==> config.mk <==
export PLATFORM = ihp-sg13g2
export DESIGN_NAME = btn_conditioner
export DESIGN_NICKNAME = d
export VERILOG_FILES = /design/src/rtl/btn_conditioner_pkg.sv /design/src/rtl/btn_conditioner_sync_2ff.sv /design/src/rtl/btn_conditioner.sv
export SDC_FILE = /design/constraint.sdc
export NUM_CORES = 1
export LEC_CHECK = 0
export BUFFER_PORTS_ARGS = -buffer_cell sg13g2_buf_2
export CAP_MARGIN = 20
export CORE_MARGIN = 20
export CORE_UTILIZATION = 55
export DETAILED_ROUTE_END_ITERATION = 16
export HOLD_SLACK_MARGIN = 0.12
export PLACE_DENSITY = 0.83
export SLEW_MARGIN = 20
export SYNTH_ARGS = -nofsm -noshare
export SYNTH_HDL_FRONTEND = slang
export SYNTH_SLANG_ARGS = --single-unit
==> constraint.sdc <==
create_clock -name clk -period 2.9 [get_ports clk]
set_input_delay 0.725 -clock clk [delete_from_list [all_inputs] [get_ports clk]]
set_output_delay 0.725 -clock clk [all_outputs]
set_load 0.01 [all_outputs]
==> src/rtl/btn_conditioner_pkg.sv <==
// Shared types and default timing constants for the push-button conditioner
// and its companion switch inputs.
package btn_conditioner_pkg;

  localparam int DEF_DEBOUNCE_CYCLES = 250000;
  localparam int DEF_REPEAT_DELAY    = 25000000;
  localparam int DEF_REPEAT_PERIOD   = 5000000;

  typedef enum logic [1:0] {
    IDLE      = 2'd0,
    PRESS_CHK = 2'd1,
    HELD      = 2'd2,
    REL_CHK   = 2'd3
  } btn_state_e;

endpackage

==> src/rtl/btn_conditioner_sync_2ff.sv <==
// Two-flop synchronizer for asynchronous single-bit inputs (button, mode
// select, equals switch).
module sync_2ff (
  input  logic clk,
  input  logic reset_n,
  input  logic d,
  output logic q
);

  logic meta;

  always_ff @(posedge clk or negedge reset_n) begin
    if (!reset_n) begin
      meta <= 1'b0;
      q    <= 1'b0;
    end else begin
      meta <= d;
      q    <= meta;
    end
  end

endmodule

==> src/rtl/btn_conditioner.sv <==
// Debounced push-button with press/release pulses and hold-to-repeat,
// producing a single increment strobe for the digit-select counter.
module btn_conditioner
  import btn_conditioner_pkg::*;
#(
  parameter int DEBOUNCE_CYCLES = DEF_DEBOUNCE_CYCLES,
  parameter int REPEAT_DELAY    = DEF_REPEAT_DELAY,
  parameter int REPEAT_PERIOD   = DEF_REPEAT_PERIOD
) (
  input  logic clk,
  input  logic reset_n,
  input  logic btn_raw,
  input  logic repeat_en,
  output logic btn_level,
  output logic press_pulse,
  output logic release_pulse,
  output logic repeat_pulse,
  output logic inc_pulse
);

  localparam int DEB_W   = $clog2(DEBOUNCE_CYCLES) + 1;
  localparam int REP_MAX = (REPEAT_DELAY > REPEAT_PERIOD) ? REPEAT_DELAY : REPEAT_PERIOD;
  localparam int REP_W   = $clog2(REP_MAX) + 1;

  localparam logic [DEB_W-1:0] DEB_LAST    = DEB_W'(DEBOUNCE_CYCLES - 1);
  localparam logic [DEB_W-1:0] DEB_ONE     = DEB_W'(1);
  localparam logic [REP_W-1:0] DELAY_LAST  = REP_W'(REPEAT_DELAY - 1);
  localparam logic [REP_W-1:0] PERIOD_LAST = REP_W'(REPEAT_PERIOD - 1);
  localparam logic [REP_W-1:0] REP_ONE     = REP_W'(1);

  btn_state_e       state;
  logic             btn_sync;
  logic [DEB_W-1:0] deb_cnt;
  logic [REP_W-1:0] rep_cnt;
  logic             rep_armed;

  sync_2ff u_sync (
    .clk     (clk),
    .reset_n (reset_n),
    .d       (btn_raw),
    .q       (btn_sync)
  );

  // Debounce FSM: a level change is accepted only after the synchronized
  // input has held the new value for the full debounce window.
  always_ff @(posedge clk or negedge reset_n) begin
    if (!reset_n) begin
      state         <= IDLE;
      deb_cnt       <= '0;
      btn_level     <= 1'b0;
      press_pulse   <= 1'b0;
      release_pulse <= 1'b0;
    end else begin
      press_pulse   <= 1'b0;
      release_pulse <= 1'b0;
      case (state)
        IDLE: begin
          if (btn_sync) begin
            state   <= PRESS_CHK;
            deb_cnt <= '0;
          end
        end
        PRESS_CHK: begin
          if (!btn_sync) begin
            state   <= IDLE;
            deb_cnt <= '0;
          end else if (deb_cnt == DEB_LAST) begin
            state       <= HELD;
            deb_cnt     <= '0;
            btn_level   <= 1'b1;
            press_pulse <= 1'b1;
          end else begin
            deb_cnt <= deb_cnt + DEB_ONE;
          end
        end
        HELD: begin
          if (!btn_sync) begin
            state   <= REL_CHK;
            deb_cnt <= '0;
          end
        end
        REL_CHK: begin
          if (btn_sync) begin
            state   <= HELD;
            deb_cnt <= '0;
          end else if (deb_cnt == DEB_LAST) begin
            state         <= IDLE;
            deb_cnt       <= '0;
            btn_level     <= 1'b0;
            release_pulse <= 1'b1;
          end else begin
            deb_cnt <= deb_cnt + DEB_ONE;
          end
        end
        default: begin
          state   <= IDLE;
          deb_cnt <= '0;
        end
      endcase
    end
  end

  // Auto-repeat: first target is the initial delay, then the period. The
  // count freezes during a release check so a short glitch resumes cleanly.
  always_ff @(posedge clk or negedge reset_n) begin
    if (!reset_n) begin
      rep_cnt      <= '0;
      rep_armed    <= 1'b0;
      repeat_pulse <= 1'b0;
    end else begin
      repeat_pulse <= 1'b0;
      if (!repeat_en || !((state == HELD) || (state == REL_CHK))) begin
        rep_cnt   <= '0;
        rep_armed <= 1'b0;
      end else if ((state == HELD) && btn_sync) begin
        if (rep_cnt == (rep_armed ? PERIOD_LAST : DELAY_LAST)) begin
          repeat_pulse <= 1'b1;
          rep_cnt      <= '0;
          rep_armed    <= 1'b1;
        end else begin
          rep_cnt <= rep_cnt + REP_ONE;
        end
      end
    end
  end

  assign inc_pulse = press_pulse | repeat_pulse;

endmodule
# Word level (Yosys, flattened, before mapping)
# Cells that the tools add are included.
# Widths: inputs -> output; s select.
# totals
regBits	54
input_bits	4
# classes
n_reduce_logical	13
addsub	2
eq_ne	13
muxes	33
bitwise	1
# ops
operator	n
$mux 19	5
$mux 26	3
$pmux 19 s4	1
$add 26x1->26 const B	1
$eq 26x25->1	1
$mux 25	1
$add 19x1->19 const B	1
$eq 19x18->1 const B	1
$mux 1	15
$mux 2	6
$ne 2x2->1 const B	4
$pmux 2 s4	1
$reduce_bool 2->1	3
$reduce_and 5->1	1
$eq 2x2->1 const B	2
$ne 2x1->1 const B	2
$reduce_and 2->1	2
$reduce_and 4->1	1
$ne 3x2->1 const B	1
$ne 3x3->1 const B	1
$eq 2x1->1 const B	1
$logic_not 1->1	2
$logic_not 2->1	1
$logic_or 1x1->1	2
3 further kinds	3

# Longest topological paths before layout
# Gate-level depths: netlist of run 1.
# depth
word_depth	6
ltp_mapped	7

# Cells and area by module
# Synthesis of run 1 repeated with hierarchy kept, for this count alone.
# unflattened
hier_cells	332
area_unflattened_um2	5310.4
# by_module_without_submodules
mod	seq_area_each_um2	cells_per_inst	n_inst	area_per_inst_um2
btn_conditioner	2547.4	330	1	5212.4
sync_2ff	98.0	2	1	98.0

# Worst setup path before layout of run 1
# OpenSTA, ideal clock, no wires.
# synth_path
path_type	in2reg
from	input port repeat_en
to	register rep_cnt[19]
path_stages	5
n_path_buf	0
required_time_ps	2770
arrival_ps	1342
setup_time_ps	130
slack_ps	1428
path_cell_list	nand2_1 nor2_1 nor4_1 xnor2_1 nor3_1
# synth_between
elab_chain_cells	3
word_cells_on_any_way	4
classes_between	mux: 1; reduce/logical: 3
# synth_rtl
item	line_no	text
from (decl)	btn_conditioner.sv:13	input logic repeat_en,
$logic_not 1->1 (*)	btn_conditioner.sv:112	if (!repeat_en || !((state == HELD) || (state == REL_CHK))) begin
$logic_or 1x1->1 (*)	btn_conditioner.sv:112	
$mux 26 or $reduce_bool 2->1 (tied branches)	n/a	
to (signal assigned)	btn_conditioner.sv:121	rep_cnt <= rep_cnt + REP_ONE;
to (decl)	btn_conditioner.sv:34	logic [REP_W-1:0] rep_cnt;
# Every way passes the cells marked *; elsewhere a longest branch is shown, timed or not.
# A chain may end at the register's enable or synchronous reset.

# Final worst setup path of run 1
# layout_path
from	register rep_cnt[3]
to	register rep_cnt[16]
# layout_between
elab_chain_cells	4
word_cells_on_any_way	5
classes_between	add/sub: 1; eq/ne: 1; mux: 3
# layout_rtl
item	line_no	text
$add 26x1->26 or $eq 26x25->1 (tied branches)	btn_conditioner.sv:121, btn_conditioner.sv:116	
$mux 26 (*)	btn_conditioner.sv:116	if (rep_cnt == (rep_armed ? PERIOD_LAST : DELAY_LAST)) begin
$mux 26 (*)	btn_conditioner.sv:115	end else if ((state == HELD) && btn_sync) begin
$mux 26 (*)	btn_conditioner.sv:112	
# Every way passes the cells marked *; elsewhere a longest branch is shown, timed or not. The select of a mux whose other input is x is not followed.

==> results of run 1 <==
-- layer usage --
layer,up-vias,global-route usage (%)
Metal1,1283,-
Metal2,1091,14.9
Metal3,68,9.78
Metal4,0,0.145
Metal5,-,0
-- metrics by stage --
| stage | cells | instance area, µm² | total power, µW |
|---|---|---|---|
| 2_1_floorplan | 333 | 5370 | 1040 |
| 3_3_place_gp | 351 | 5510 | 1050 |
| 3_5_place_dp | 351 | 5510 | 1050 |
| 4_1_cts | 362 | 5650 | 1310 |
| 5_1_grt | 362 | 5650 | 1340 |
| 6_report | 362 | 5650 | 1300 |
-- worst max path at each step --
stage          startpoint  slack [ns]  cells after the start          end
4_1_cts        rep_cnt[3]        1.30                      6  rep_cnt[16]
3_3_place_gp    repeat_en        1.26                      7   rep_cnt[9]
3_5_place_dp    repeat_en        1.22                      7   rep_cnt[9]
5_1_grt        rep_cnt[3]        1.16                      6  rep_cnt[20]
2_1_floorplan   repeat_en        1.43                      5  rep_cnt[19]
6_report       rep_cnt[3]        1.27                      6  rep_cnt[16]
-- cells by family after synthesis --
group	Yosys count	synth area share, %
xor+xnor	26	7.03
buf+inv	30	3.48
mux	2	0.676
simple gates	179	32.0
compound gates	42	7.56
flops	54	49.3
-- sequential cells by signal, summed over array words and instances, names as in the netlist --
name,flops
release_pulse,1
repeat_pulse,1
deb_cnt,19
rep_armed,1
u_sync.meta,1
btn_level,1
u_sync.q,1
state,2
rep_cnt,26
press_pulse,1
-- layout make-up --
cell class	count	share of cell area, %
timing repair buffer	29	3.98
clock buffer	9	2.31
multi-input combinational	249	44.9
sequential	54	46.8
inverter	19	1.83
clock inverter	2	0.193
-- cell usage in the layout (no fill, tap or decap), types with 9 or more instances in the layout --
| cell type | netlist | routed |
|---|---|---|
| buf_1 | 9 | 21 |
| nor4_1 | 11 | 11 |
| nand2_1 | 26 | 26 |
| dfrbpq_1 | 54 | 54 |
| a21oi_1 | 9 | 9 |
| xnor2_1 | 18 | 18 |
| buf_4 | 0 | 9 |
| nand3_1 | 23 | 23 |
| nand4_1 | 23 | 23 |
| inv_1 | 19 | 21 |
| o21ai_1 | 22 | 22 |
| nor2_1 | 32 | 32 |
| nor3_1 | 21 | 21 |
-- power by group --
part	internal (µW)	switching (µW)	total, µW
Combinational	7.39	21.0	28.5
Sequential	1010	3.49	1010
Clock	117	149	266
Total	1130	174	1300
==> flow_metrics.py, run 1 <==
metrics = {
    "run_status": {
        "status": "finished, final reports clean",
    },
    "die": {
        "die-area_um2": 19300,
        "core_area_um2": 9300,
        "ioPinCount": 9,
        "initial_utilization_pct": 57.7,
        "die_x_um": 139,
        "std_cell_rows": 25,
        "num_tap_cells": 0,
        "fp.dieH_um": 139,
    },
    "sta": {
        "setup_ws_ns": 1.27,
        "whs_ns": 0.203,
        "fin_tns_setup_ns": 0,
        "rsz0062_at_grt": "false",
        "drv_fanout": 0,
        "layout_min_cycle_time_ns": 1.63,
        "worstMarginPinSlew_ns": 0.390,
        "hold_viol_final": 0,
        "slew_viol_final": 0,
        "max-slew-margin-rel_pct": 84.4,
        "setup_viol": 0,
        "fin_crit_sh_pct": 56.1,
        "max_freq_ghz": 0.615,
        "clock_skew_ns": 0.00772,
    },
    "route": {
        "drt_wl_total_mm": 8.11,
        "vias": 2442,
        "drc": 0,
        "metal3_length_mm": 3.79,
        "wl_metal2_mm": 4.03,
        "routed.top_layer": "Metal4",
        "viasPerCell": 6.75,
        "routed-wl-metal4_um": 298,
        "drt.antenna.violating_nets": 0,
        "wl_per_cell_um": 22.4,
        "drt_pass1_iterations": 4,
        "drtIter0Drc": 217,
    },
    "clock_tree": {
        "holdBufCountCts": 0,
        "clockRootBuffer": "buf_4",
        "clk_path_buf_depth": 2,
        "numCtsBuffers": 9,
        "clk_pin_slew_ns": 0.05,
        "htreeDepth": 3,
        "clkLatencyLatePin_ns": 0.23,
        "cts_setup_buffers": 0,
        "post_cts_resized": 0,
        "cts_tree": "done",
        "cts.sinks": 54,
    },
    "hold_path": {
        "hp-start": "u_sync.meta",
        "whs_endpoint": "u_sync.q",
        "hold_depth": 0,
        "hold_class": "reg -> reg",
    },
    "synth": {
        "seq_area_frac_synth_pct": 49.3,
        "syn_nets": 337,
        "synth_cell_types": 29,
        "avgSynthCellArea_um2": 16.1,
        "syn_inst": 333,
        "post-synth-top-count-cell": "dfrbpq_1",
        "synth_area_leaders": "dfrbpq_1 49%, xnor2_1 4.9%, nand4_1 4.7%",
        "synth_warnings": 1,
        "synth_seq_cells": 54,
        "synthFlopType": "dfrbpq_1",
        "synth_common_cells": "54 x dfrbpq_1, 32 x nor2_1, 26 x nand2_1",
        "synth_top_area_share_pct": 49.3,
        "synthesis.area_um2": 5370,
        "synth_largest_area_cell": "dfrbpq_1",
    },
    "critical_path": {
        "cp-end-kind": "flop",
        "crit_path_max_incr_delay_ns": 0.33,
        "r2r_setup_slack_ns": 1.27,
        "crit_family": "simple AND/OR/NAND/NOR gates",
        "worstSetupStartpointType": "flop",
        "worst-path-max-fanout": 6,
        "rr_worst_depth": 6,
        "cpMaxStageDelayCell": "nand4_1",
        "cp_num_buf_inv": 1,
        "r2r_start": "rep_cnt[3]",
        "cp_cell_sequence": "and4_1 > and3_1 > nand4_1 > nor3_2 > buf_1 > nor3_1",
        "critPathKind": "reg -> reg",
        "arrival_ns": 1.73,
        "crit_required_ns": 3.01,
        "r2r_end": "rep_cnt[16]",
    },
    "grt": {
        "grt_antenna_before_repair": 0,
        "gr-usage-all-layers_pct": 6.05,
        "overflow": 0,
        "grt_pass1_wl_mm": 13.9,
        "grt_max_degree": 9,
        "grt_pass1_vias": 2423,
    },
    "placed_design": {
        "post-place-ws_ns": 1.22,
        "hpwl_mm": 6.22,
        "port_buffers": 8,
        "gp_congestion": 0.472,
    },
    "run": {
        "cap_viol_max_count": 0,
    },
    "final_layout": {
        "nFillCells": 483,
        "multi_input_area_um2": 2540,
        "fin_util_pct": 60.8,
        "final_nets": 366,
        "area_growth_pct": 5.27,
        "seq_area_um2": 2650,
        "diodes": 0,
        "final_layout_size_suffix_gt1_share_pct": 6.63,
    },
    "pwr": {
        "power_leakage_uw": 0.248,
        "cellPowerDensity_nw_per_um2": 231,
        "peakVddDrop_mv": 1.87,
    },
}
Note: power is estimated with default switching activity, not from simulation.
==> inputs of run 2 (changes only) <==
- PLACE_DENSITY: 0.83 -> 0.86
- clock period: 2.9 -> 1.4 ns (I/O delays scaled with it)
==> run 2 against run 1 <==
Register-to-register slack lost 1.2 ns. Sequential share of layout area fell by 1.8 points. Sequential power is 110% higher. Clock skew down 0.0025 ns. Final cell count rose by 7.2%. Total power grew 110%. First-iteration DRC count is 23% lower. Clock power rose by 100%. Via count up 8.2%. Fmax is 23% higher. Utilization rose by 2.4 points. Count of clock-buffer cells in the layout did not move.
==> flow_metrics.py, run 2 (same netlist as run 1, synthesis figures left out) <==
metrics = {
    "final_layout": {
        "nFillCells": 457,
        "final_layout_size_suffix_gt1_share_pct": 8.76,
        "final_nets": 392,
        "stdcell_area_um2": 5880,
        "largest_register_ffs": 26,
        "largestRegisters": "rep_cnt (26), deb_cnt (19), state (2)",
        "fin_util_pct": 63.2,
        "regMostFlops": "rep_cnt",
        "layout_common_cells": "54 x dfrbpq_1, 38 x buf_1, 32 x nor2_1",
        "area_growth_pct": 9.43,
        "finalNonFillerCells": 388,
        "diodes": 0,
        "layout_commonest_cell": "dfrbpq_1",
    },
    "route": {
        "wl_per_cell_um": 23.3,
        "routed-wl-metal4_um": 363,
        "viasPerCell": 6.81,
        "drt.antenna.violating_nets": 0,
        "wl_metal2_mm": 4.49,
        "vias": 2643,
        "drc": 0,
        "drt_pass1_iterations": 4,
        "drtIter0Drc": 168,
        "drt_wl_total_mm": 9.06,
        "metal3_length_mm": 4.14,
    },
    "clock_tree": {
        "cts.sinks": 54,
        "numCtsBuffers": 9,
        "clk_path_buf_depth": 2,
        "clk_pin_slew_ns": 0.05,
        "clockRootBuffer": "buf_4",
        "htreeDepth": 3,
        "cts_tree": "done",
        "clkLatencyLatePin_ns": 0.23,
    },
    "sta": {
        "max_freq_ghz": 0.754,
        "clock_skew_ns": 0.00522,
        "hold_viol_final": 0,
        "drv_fanout": 0,
        "layout_min_cycle_time_ns": 1.33,
        "setup_viol": 0,
        "worstMarginPinSlew_ns": 0.245,
        "max-slew-margin-rel_pct": 90.2,
        "slew_viol_final": 0,
        "fin_crit_sh_pct": 94.7,
    },
    "pwr": {
        "swShare_pct": 13.1,
        "p_comb_share_pct": 2.5,
        "p_clk_share_pct": 20.1,
        "cellPowerDensity_nw_per_um2": 459,
        "p_switching_uw": 354,
        "power_frac_seq_pct": 77.4,
        "peakVddDrop_mv": 7.99,
        "power_uw": 2700,
        "power_leakage_uw": 0.241,
        "p_int_uw": 2340,
    },
    "placed_design": {
        "gp_congestion": 0.492,
        "port_buffers": 8,
        "hpwl_mm": 6.92,
        "dp_cells": 371,
        "placed_area_um2": 5670,
    },
    "run": {
        "cap_viol_max_count": 0,
    },
    "critical_path": {
        "cpMaxStageDelayCell": "dfrbpq_1",
        "cp_cell_sequence": "and4_2 > and3_1 > nand4_1 > buf_4 > nor3_2 > buf_1 > nor3_1",
        "critPathKind": "reg -> reg",
        "crit_path_max_incr_delay_ns": 0.24,
        "worstSetupStartpointType": "flop",
        "crit_required_ns": 1.51,
        "worst-path-max-fanout": 5,
        "arrival_ns": 1.43,
        "cp-end-kind": "flop",
    },
    "die": {
        "die-area_um2": 19300,
        "ioPinCount": 9,
        "fp.dieH_um": 139,
        "die_x_um": 139,
        "std_cell_rows": 25,
        "core_area_um2": 9300,
        "initial_utilization_pct": 57.7,
        "num_tap_cells": 0,
    },
    "hold_path": {
        "hold_class": "reg -> reg",
    },
    "grt": {
        "grt_pass1_vias": 2560,
        "grt_max_degree": 9,
        "gr-usage-all-layers_pct": 6.58,
        "grt_antenna_before_repair": 0,
        "grt_pass1_wl_mm": 15.0,
        "overflow": 0,
    },
    "run_status": {
        "status": "finished, final reports clean",
    },
}
-- run 2: changes by cell type in the layout (fill, tap and decap cells not counted), sizes merged --
| cell | before | now |
|---|---|---|
| buf | 38 | 64 |
-- run 2: path summary, 6_finish.rpt --
kind / startpoint / end / slack (ns) / depth (start not counted)
max in group asynchronous: reset_n / rep_cnt[24] / 0.58 / 3
hold / removal: u_sync.meta / u_sync.q / 0.20 / 0
min in group asynchronous: reset_n / rep_cnt[19] / 0.38 / 1
hold reg to reg: u_sync.meta / u_sync.q / 0.20 / 0
setup reg to reg: rep_cnt[2] / rep_cnt[8] / 0.07 / 7
setup / recovery: rep_cnt[2] / rep_cnt[8] / 0.07 / 7
-- run 2: stage by stage --
stage	hold WS, ns	setup slack (ns)	TNS (ns)
finish	0.200	0.0741	0
global route	0.181	-0.00768	-0.0149
CTS	0.198	0.0269	0
detailed placement	0.185	0.0385	0
global placement	0.185	0.110	0
floorplan	0.184	0.185	0
-- run 2: timing repair --
action	CTS	global route
setup endpoints to repair	0	20
hold buffers	0	0
setup buffers	0	6
resized for setup	0	3
-- run 2: power by group through the flow --
stage / clock network [µW] / logic (µW) / registers, µW
global route: 613 / 75.6 / 2080
CTS: 563 / 67.8 / 2090
finish: 542 / 67.9 / 2090
detailed placement: 0 / 67.5 / 2120
global placement: 0 / 65.4 / 2120
floorplan: 0 / 24.7 / 2120
-- run 2: layout make-up --
type	instances	area, µm²	share of cell area [%]
Clock inverter	2	10.9	0.185
Timing Repair Buffer	55	446	7.60
Sequential cell	54	2650	45.0
Inverter	19	103	1.76
Clock buffer	9	131	2.22
Multi-Input combinational cell	249	2540	43.2
-- run 2: critical path, delay by kind of cell, from the launching register on --
family        cells  cell delay (ns)
simple gates      5             0.69
flops             1             0.24
buf+inv           2             0.27
-- run 2: layer usage --
layer | track usage (%) | vias to the layer above | share of wire, %
Metal5 | 0 | - | 0.66
Metal2 | 16.6 | 1230 | 50
Metal1 | - | 1338 | -
Metal4 | 0 | 5 | 4.0
Metal3 | 10.5 | 70 | 46
